<file path="config.mk">
export PLATFORM = ihp-sg13g2
export DESIGN_NAME = regfile_sb
export DESIGN_NICKNAME = d
export VERILOG_FILES = /design/src/rtl/regfile_pkg.sv /design/src/rtl/regfile_scoreboard.sv /design/src/rtl/regfile_sb.sv
export SDC_FILE = /design/constraint.sdc
export NUM_CORES = 1
export LEC_CHECK = 0
export BUFFER_PORTS_ARGS = -buffer_cell sg13g2_buf_1
export CORE_MARGIN = 20
export CORE_UTILIZATION = 50
export DETAILED_ROUTE_END_ITERATION = 8
export GPL_TIMING_DRIVEN = 1
export PLACE_DENSITY = 0.73
export SYNTH_ARGS = -nofsm -noshare
export SYNTH_HDL_FRONTEND = slang
export SYNTH_HIERARCHICAL = 1
export SYNTH_SLANG_ARGS = --single-unit
</file>
<file path="constraint.sdc">
create_clock -name clk -period 3.1 [get_ports clk]
set_input_delay 0 -clock clk [delete_from_list [all_inputs] [get_ports clk]]
set_output_delay 0 -clock clk [all_outputs]
set_load 0.05 [all_outputs]
</file>
<file path="src/rtl/regfile_pkg.sv">
// regfile_pkg: shared defaults, address-width helper and register index type for the register bank
package regfile_pkg;
  localparam int DEF_DATA_W   = 8;
  localparam int DEF_NUM_REGS = 8;
  function automatic int addr_w(input int n);
    return (n > 1) ? $clog2(n) : 1;
  endfunction
  typedef logic [addr_w(DEF_NUM_REGS)-1:0] reg_idx_t;
endpackage

</file>
<file path="src/rtl/regfile_scoreboard.sv">
// regfile_scoreboard: per-register busy bits with set-over-clear priority and a registered busy count
module regfile_scoreboard
  import regfile_pkg::*;
#(
  parameter int NUM_REGS = DEF_NUM_REGS,
  parameter int ZERO_REG = 1,
  localparam int ADDR_W  = addr_w(NUM_REGS)
) (
  input  logic                clk,
  input  logic                rst,
  input  logic                clr_en,
  input  logic [ADDR_W-1:0]   clr_addr,
  input  logic                set_en,
  input  logic [ADDR_W-1:0]   set_addr,
  output logic [NUM_REGS-1:0] busy,
  output logic [ADDR_W:0]     busy_count
);
  logic [NUM_REGS-1:0] busy_q, busy_d;
  logic [ADDR_W:0]     count_q, count_d;
  // writeback clears, reservation sets last so a new producer wins; zero reg never busy
  always_comb begin
    busy_d = busy_q;
    if (clr_en) busy_d[clr_addr] = 1'b0;
    if (set_en) busy_d[set_addr] = 1'b1;
    if (ZERO_REG != 0) busy_d[0] = 1'b0;
    count_d = '0;
    for (int i = 0; i < NUM_REGS; i++) count_d = count_d + {{ADDR_W{1'b0}}, busy_d[i]};
  end
  // busy vector and its popcount update together
  always_ff @(posedge clk) begin
    if (rst) begin
      busy_q  <= '0;
      count_q <= '0;
    end else begin
      busy_q  <= busy_d;
      count_q <= count_d;
    end
  end
  assign busy       = busy_q;
  assign busy_count = count_q;
endmodule

</file>
<file path="src/rtl/regfile_sb.sv">
// regfile_sb: parametrised 2R/1W register bank with optional bypass, hardwired zero reg and busy scoreboard
module regfile_sb
  import regfile_pkg::*;
#(
  parameter int DATA_W   = DEF_DATA_W,
  parameter int NUM_REGS = DEF_NUM_REGS,
  parameter int ZERO_REG = 1,
  parameter int BYPASS   = 1,
  localparam int ADDR_W  = addr_w(NUM_REGS)
) (
  input  logic              clk,
  input  logic              rst,
  input  logic              write_enable,
  input  logic [ADDR_W-1:0] write_addr,
  input  logic [DATA_W-1:0] write_data,
  input  logic              rsv_enable,
  input  logic [ADDR_W-1:0] rsv_addr,
  input  logic [ADDR_W-1:0] reg_addr_1,
  input  logic [ADDR_W-1:0] reg_addr_2,
  output logic [DATA_W-1:0] reg_data_1,
  output logic [DATA_W-1:0] reg_data_2,
  output logic              busy_1,
  output logic              busy_2,
  output logic [ADDR_W:0]   busy_count
);
  logic [DATA_W-1:0]   regs_q [NUM_REGS];
  logic [DATA_W-1:0]   regs_d [NUM_REGS];
  logic [NUM_REGS-1:0] busy;
  logic [ADDR_W-1:0]   rd_addr [2];
  logic [DATA_W-1:0]   rd_data [2];
  logic                rd_busy [2];
  logic                wr_ok;
  assign wr_ok = write_enable && !((ZERO_REG != 0) && (write_addr == '0));
  // storage next state: single write port, zero reg kept at 0
  always_comb begin
    regs_d = regs_q;
    if (wr_ok) regs_d[write_addr] = write_data;
  end
  // storage array
  always_ff @(posedge clk) begin
    if (rst) regs_q <= '{default: '0};
    else regs_q <= regs_d;
  end
  regfile_scoreboard #(.NUM_REGS(NUM_REGS), .ZERO_REG(ZERO_REG)) u_sb (
    .clk       (clk),
    .rst       (rst),
    .clr_en    (write_enable),
    .clr_addr  (write_addr),
    .set_en    (rsv_enable),
    .set_addr  (rsv_addr),
    .busy      (busy),
    .busy_count(busy_count)
  );
  assign rd_addr[0] = reg_addr_1;
  assign rd_addr[1] = reg_addr_2;
  for (genvar i = 0; i < 2; i++) begin : g_rd
    logic zero, hit, rsv;
    assign zero       = (ZERO_REG != 0) && (rd_addr[i] == '0);
    assign hit        = (BYPASS != 0) && write_enable && (write_addr == rd_addr[i]);
    assign rsv        = rsv_enable && (rsv_addr == rd_addr[i]);
    assign rd_data[i] = zero ? '0 : hit ? write_data : regs_q[rd_addr[i]];
    assign rd_busy[i] = zero ? 1'b0 : (hit && !rsv) ? 1'b0 : busy[rd_addr[i]];
  end
  assign reg_data_1 = rd_data[0];
  assign reg_data_2 = rd_data[1];
  assign busy_1     = rd_busy[0];
  assign busy_2     = rd_busy[1];
endmodule

</file>
==> metrics.csv, run 1 <==
metric;value;unit
core_area;17100;um2
antenna_found_initial;0;
finalHoldWorstSlack;0.0321;ns
violations;fanout limit;
gp_congestion;0.512;
numCtsBuffers;17;
fin_cells;723;
drive_gt1_share;5.67;%
initial_core_util;52.0;%
worstPathRequired;3.10;ns
synth-warning-count;4;
antenna_left;0;
layout.nets;735;
status;finished, violations left;
syn_area;8880;um2
grt_max_degree;17;
final_util;58.0;%
clk_pin_slew_worst_paths;0.03;ns
ys_types;40;
pre_cts_ws;1.54;ns
htreeDepth;4;
synth_comb_area_leader;simple AND/OR/NAND/NOR gates;
synth_xor_area_share;2.29;%
period_needed;1.57;ns
num-fill-cells;967;
ys_ff_latch;66;
wl_metal4;913;um
drt-total-wl;20300;um
endpoint_kind;primary output;
dp.cells;686;
max-cap-violations;0;
die_area;30000;um2
fin_skew;0.00209;ns
dr.pass1.iters;4;
grt_pass1_wl;31500;um
die_h;173;um
arrival;1.57;ns
rsz0062_at_grt;false;
drv_fanout;1;
timing.final.crit_share;50.7;%
post_cts_resize_count;0;
num_vias;4640;
die_w;173;um
synthCells;581;
finalInstanceArea;9910;um2
grt_pass1_vias;4548;
setup_tns;0;ns
viasPerCell;6.42;
routedWlPerCell;28.1;um
dpl-instance-area;9340;um2
ys_seq_area_share;36.4;%
fin_ws;1.53;ns
tightestPinTransition;0.709;ns
synth_compound_area_share;13.8;%
hold_violations;0;
leakagePower;487;nW
start_kind;primary input;
clk_latency;0.33;ns
fin_total_pwr;2.13;mW
overflow;0;
synth.area.mux_share;13.8;%
cts_buffer_depth;2;
dp_hpwl;15400;um
synthSimpleGateAreaFrac;25.2;%
worstSetupPathType;primary input to primary output;
root_buffer;buf_4;
ir_drop;3.58;mV
cts_setup_buffers;0;
pin_count;46;
finalSetupViolations;0;
syn2layout_area_growth;11.5;%
nWellTaps;0;
wl_metal3;9610;um
track_usage;9.12;%
drt-metal2-wl;9810;um
cts_sinks;66;
fmax;0.636;GHz
crit_fanout;7;
final_max_slew_viol_count;0;
drt_iter0_drc;297;
cts_tree;built;
hp-class;primary input to flip-flop;
postSynthAreaPerCell;15.3;um2
fp-row-count;34;
slew_headroom;71.7;%
port_buffers;44;
diodes;0;
drc;0;
synth-main-ff-cell;dfrbpq_1;
p_per_area;215;nW/um2
==> sequential cells by signal (all words and copies together) (netlist names) <==
register         flops
regs_q              56
u_sb/busy            7
u_sb/busy_count      3
==> path summary, 6_finish.rpt <==
check                 from  slack, ns                 end  cells past startpoint
min reg2reg     regs_q[19]       0.32          regs_q[19]                      2
max reg2reg   u_sb/busy[1]       1.74  u_sb/busy_count[1]                      8
min          write_data[5]       0.03          regs_q[21]                      4
max          write_addr[2]       1.53       reg_data_1[7]                      9
==> power by group <==
part	internal, mW	switching [mW]	total (mW)
Combinational	0.100	0.170	0.270
Sequential	1.18	0.0105	1.19
Clock	0.402	0.265	0.667
==> cell type report <==
class | instances | area (um2) | area share [%]
clock buffers | 17 | 392 | 3.96
tie cells | 68 | 494 | 4.98
repair buffers | 96 | 751 | 7.58
flip-flops and latches | 66 | 3230 | 32.6
multi-input cells | 451 | 4900 | 49.5
inverters | 11 | 59.9 | 0.604
clock inverters | 14 | 76.2 | 0.769
==> placed cells by master, fill, tap and decap left out, drive strengths merged <==
master | synthesis | final
a22oi | 18 | 18
nor4 | 4 | 4
mux2 | 36 | 36
nand3b | 7 | 7
buf | 50 | 107
inv | 11 | 25
nand3 | 9 | 9
nand2 | 120 | 120
nor3 | 15 | 15
nand2b | 7 | 7
and2 | 9 | 9
o21ai | 22 | 22
a21o | 5 | 5
or4 | 1 | 1
nor2 | 46 | 46
nor2b | 24 | 24
or3 | 2 | 2
mux4 | 15 | 15
a221oi | 6 | 6
tielo | 1 | 2
dlygate4sd3 | 0 | 6
dfrbpq | 66 | 66
and4 | 2 | 2
nand4 | 10 | 10
xnor2 | 14 | 14
or2 | 6 | 6
a21oi | 73 | 73
tiehi | 2 | 66
==> per-layer routing <==
metal	up-vias	track usage, %	part of all wire (%)
Metal2	2175	21.9	48
Metal4	0	0	4.5
Metal5	-	0	0
Metal3	183	15.3	47
Metal1	2282	-	-
==> kinds of logic (layout without fill, tap and decap cells) <==
family / Yosys count / in the layout
AOI/OAI and AO/OA: 124 / 124
DFF: 66 / 66
and+or+nand+nor: 262 / 262
other: 3 / 68
muxes: 51 / 51
buffers and inverters: 61 / 138
xor gates and xnor gates: 14 / 14
==> repair_timing <==
action / in CTS / in global routing
endpoints found under the hold margin: 9 / 0
hold buffers: 6 / 0
setup endpoints to repair: 0 / 0
==> worst max-delay path: stages <==
cell,delay [ns]
buf_1,0.09
buf_1,0.18
xnor2_1,0.14
nand4_1,0.41
buf_1,0.22
nand2_1,0.10
nor2_1,0.06
nor3_2,0.13
buf_1,0.23
==> Yosys cell counts, types with 5 or more instances <==
cell	number	area, um2
a21o_1	5	63.5
a21oi_1	69	626
a221oi_1	6	87.1
a22oi_1	18	195
and2_1	8	72.6
buf_1	14	102
buf_2	18	163
buf_4	5	72.6
buf_8	12	283
dfrbpq_1	66	3230
inv_1	11	59.9
mux2_1	35	635
mux4_1	15	572
nand2_1	119	864
nand2b_1	7	63.5
nand3_1	9	81.6
nand3b_1	7	88.9
nand4_1	10	109
nor2_1	41	298
nor2_2	5	54.4
nor2b_1	21	191
nor3_1	9	81.6
nor3_2	6	98.0
o21ai_1	22	200
xnor2_1	14	203
(Power assumes the default switching activity.)
==> run 2: changes to the inputs <==
--- a/config.mk
+++ b/config.mk
@@ -10,7 +10,7 @@
 export CORE_UTILIZATION = 50
 export DETAILED_ROUTE_END_ITERATION = 8
 export GPL_TIMING_DRIVEN = 1
-export PLACE_DENSITY = 0.73
+export PLACE_DENSITY = 0.76
 export SYNTH_ARGS = -nofsm -noshare
 export SYNTH_HDL_FRONTEND = slang
 export SYNTH_HIERARCHICAL = 1
==> constraint.sdc (replaced) <==
create_clock -name clk -period 1.4 [get_ports clk]
set_input_delay 0 -clock clk [delete_from_list [all_inputs] [get_ports clk]]
set_output_delay 0 -clock clk [all_outputs]
set_load 0.05 [all_outputs]
==> run 2 against run 1 <==
- the flow still finishes with violations (fanout limit)
- clock skew is 0.0011 ns higher
- sequential share of layout area shrank 1.3 points
- core utilization increased by 2.4 points
- critical path depth is 1 lower
- first-iteration DRC count grew 32%
- worst setup slack got worse by 1.4 ns
- count of clock-buffer cells in the layout unchanged
- die area did not move
- non-clock buffer count grew 15
- register-to-register slack lost 1.6 ns
- via count rose by 1.3%
- design area up 4.2%
- highest routed layer is now Metal5
==> metrics.csv, run 2 (synthesis results as in run 1) <==
metric;value;unit;change
status;finished, violations left;;
violations;fanout limit;;
regMostFlops;regs_q;;
cts_buffer_depth;2;;unchanged
worstPathRequired;1.61;ns;-1.49 ns
overflow;0;;unchanged
port_buffers;44;;unchanged
num_vias;4702;;+1.3%
grt_pass1_wl;30900;um;-1.7%
core_area;17100;um2;unchanged
cts_setup_buffers;0;;unchanged
layout.nets;750;;+2.0%
start_kind;flip-flop;;
viasPerCell;6.37;;-0.72%
numCtsBuffers;17;;unchanged
crit_chain;inv_1, a21oi_2, nor3_1, a221oi_1, nand2_1, a22oi_1, o21ai_1, a21oi_1;;
gp_congestion;0.509;;-0.62%
antenna_found_initial;0;;unchanged
finalHoldWorstSlack;0.0892;ns;+0.0571 ns
drt_iter0_drc;393;;+32%
drt-total-wl;19500;um;-4.1%
die_area;30000;um2;unchanged
die_h;173;um;unchanged
slowest_delay;0.24;ns;-0.17 ns
grt_pass1_vias;4627;;+1.7%
track_usage;8.88;%;-0.25 points
leakagePower;479;nW;-1.7%
crit_fanout;4;;-3
routedWlPerCell;26.4;um;-6.1%
layout_common_cells;119 x nand2_1, 80 x buf_1, 69 x a21oi_1, 66 x dfrbpq_1, 66 x tiehi;;
syn2layout_area_growth;16.2;%;
root_buffer;buf_4;;
arrival;1.50;ns;-0.07 ns
htreeDepth;4;;unchanged
final_max_slew_viol_count;0;;unchanged
final_common_cell;nand2_1;;
hp-class;primary input to flip-flop;;
p_per_area;463;nW/um2;+120%
endpoint_kind;flip-flop;;
largest_register_ffs;56;;unchanged
slew_headroom;74.4;%;+2.7 points
dp_hpwl;15400;um;+0.11%
clk_latency;0.34;ns;about the same
dr.pass1.iters;5;;+1
pin_count;46;;unchanged
tightestPinTransition;0.641;ns;-0.0673 ns
diodes;0;;unchanged
fin_skew;0.00316;ns;+0.00107 ns
fin_ws;0.111;ns;-1.42 ns
fp-row-count;34;;unchanged
cts_tree;built;;
initial_core_util;52.0;%;unchanged
worstSetupPathType;flip-flop to flip-flop;;
ir_drop;10.2;mV;+190%
drc;0;;unchanged
setup_tns;0;ns;unchanged
nWellTaps;0;;unchanged
grt_max_degree;17;;unchanged
timing.final.crit_share;92.1;%;
rsz0062_at_grt;false;;
cts_sinks;66;;unchanged
hold_violations;0;;unchanged
clk_pin_slew_worst_paths;0.03;ns;about the same
max-cap-violations;0;;unchanged
pre_cts_ws;0.0539;ns;-1.49 ns
period_needed;1.29;ns;
antenna_left;0;;unchanged
die_w;173;um;unchanged
fmax;0.776;GHz;
finalSetupViolations;0;;unchanged
drive_gt1_share;8.67;%;+3.0 points
drv_fanout;1;;unchanged
slowest_stage;dfrbpq_1;;
## run 2: cell types whose count changed in the layout (fill, tap and decap cells not counted)
cell	before	now
buf_8	16	32
buf_1	90	80
buf_2	0	5
dlygate4sd3_1	6	9
buf_4	1	2
inv_1	25	24
inv_2	0	1
## run 2: metrics by stage
step	power, mW	cell area, um2	std cells	utilization, %
after detailed placement	3.28	9710	698	56.8
after global routing	4.92	10300	738	60.4
final	4.78	10300	738	60.4
after global placement	3.26	9710	698	56.8
after CTS	4.78	10300	738	60.4
after floorplan	3.13	9360	646	-
## run 2: critical path: cells and delay by family (launching register included)
kind	cells	cell delay, ns
AOI/OAI and AO/OA	5	0.62
and+or+nand+nor	2	0.24
DFF	1	0.24
buffers and inverters	1	0.08
## run 2: final timing paths
| check | start | to | slack, ns | cells after the start |
|---|---|---|---|---|
| worst min register to register | regs_q[40] | regs_q[40] | 0.32 | 2 |
| worst max-delay path | u_sb/busy[4] | u_sb/busy_count[2] | 0.11 | 8 |
| worst min-delay path | rsv_addr[1] | u_sb/busy[5] | 0.09 | 4 |
| worst max register to register | u_sb/busy[4] | u_sb/busy_count[2] | 0.11 | 8 |
## run 2: report_power, final
part / switching (mW) / internal (mW)
Clock: 0.609 / 0.891
Combinational: 0.372 / 0.271
Sequential: 0.0235 / 2.61
Total: 1.00 / 3.77
## run 2: area by class of cell
type,instances,area (um2)
Timing Repair Buffer,111,1160
Tie cell,68,494
Clock inverter,14,76.2
Multi-Input combinational cell,451,4900
Sequential cell,66,3230
Clock buffer,17,392
Fill cell,900,6760
Inverter,11,61.7
## run 2: repair_timing
item,in CTS,in global routing
endpoints found under the setup margin,0,2
endpoints found under the hold margin,18,0
hold buffers,9,0
gates resized for setup,0,1
## run 2: routing by layer
metal	global-route usage [%]	wire length, um	vias to the layer above
Metal5	0	15	-
Metal4	0.374	1090	2
Metal3	13.2	8180	210
Metal2	23.1	10200	2182
Metal1	-	-	2308
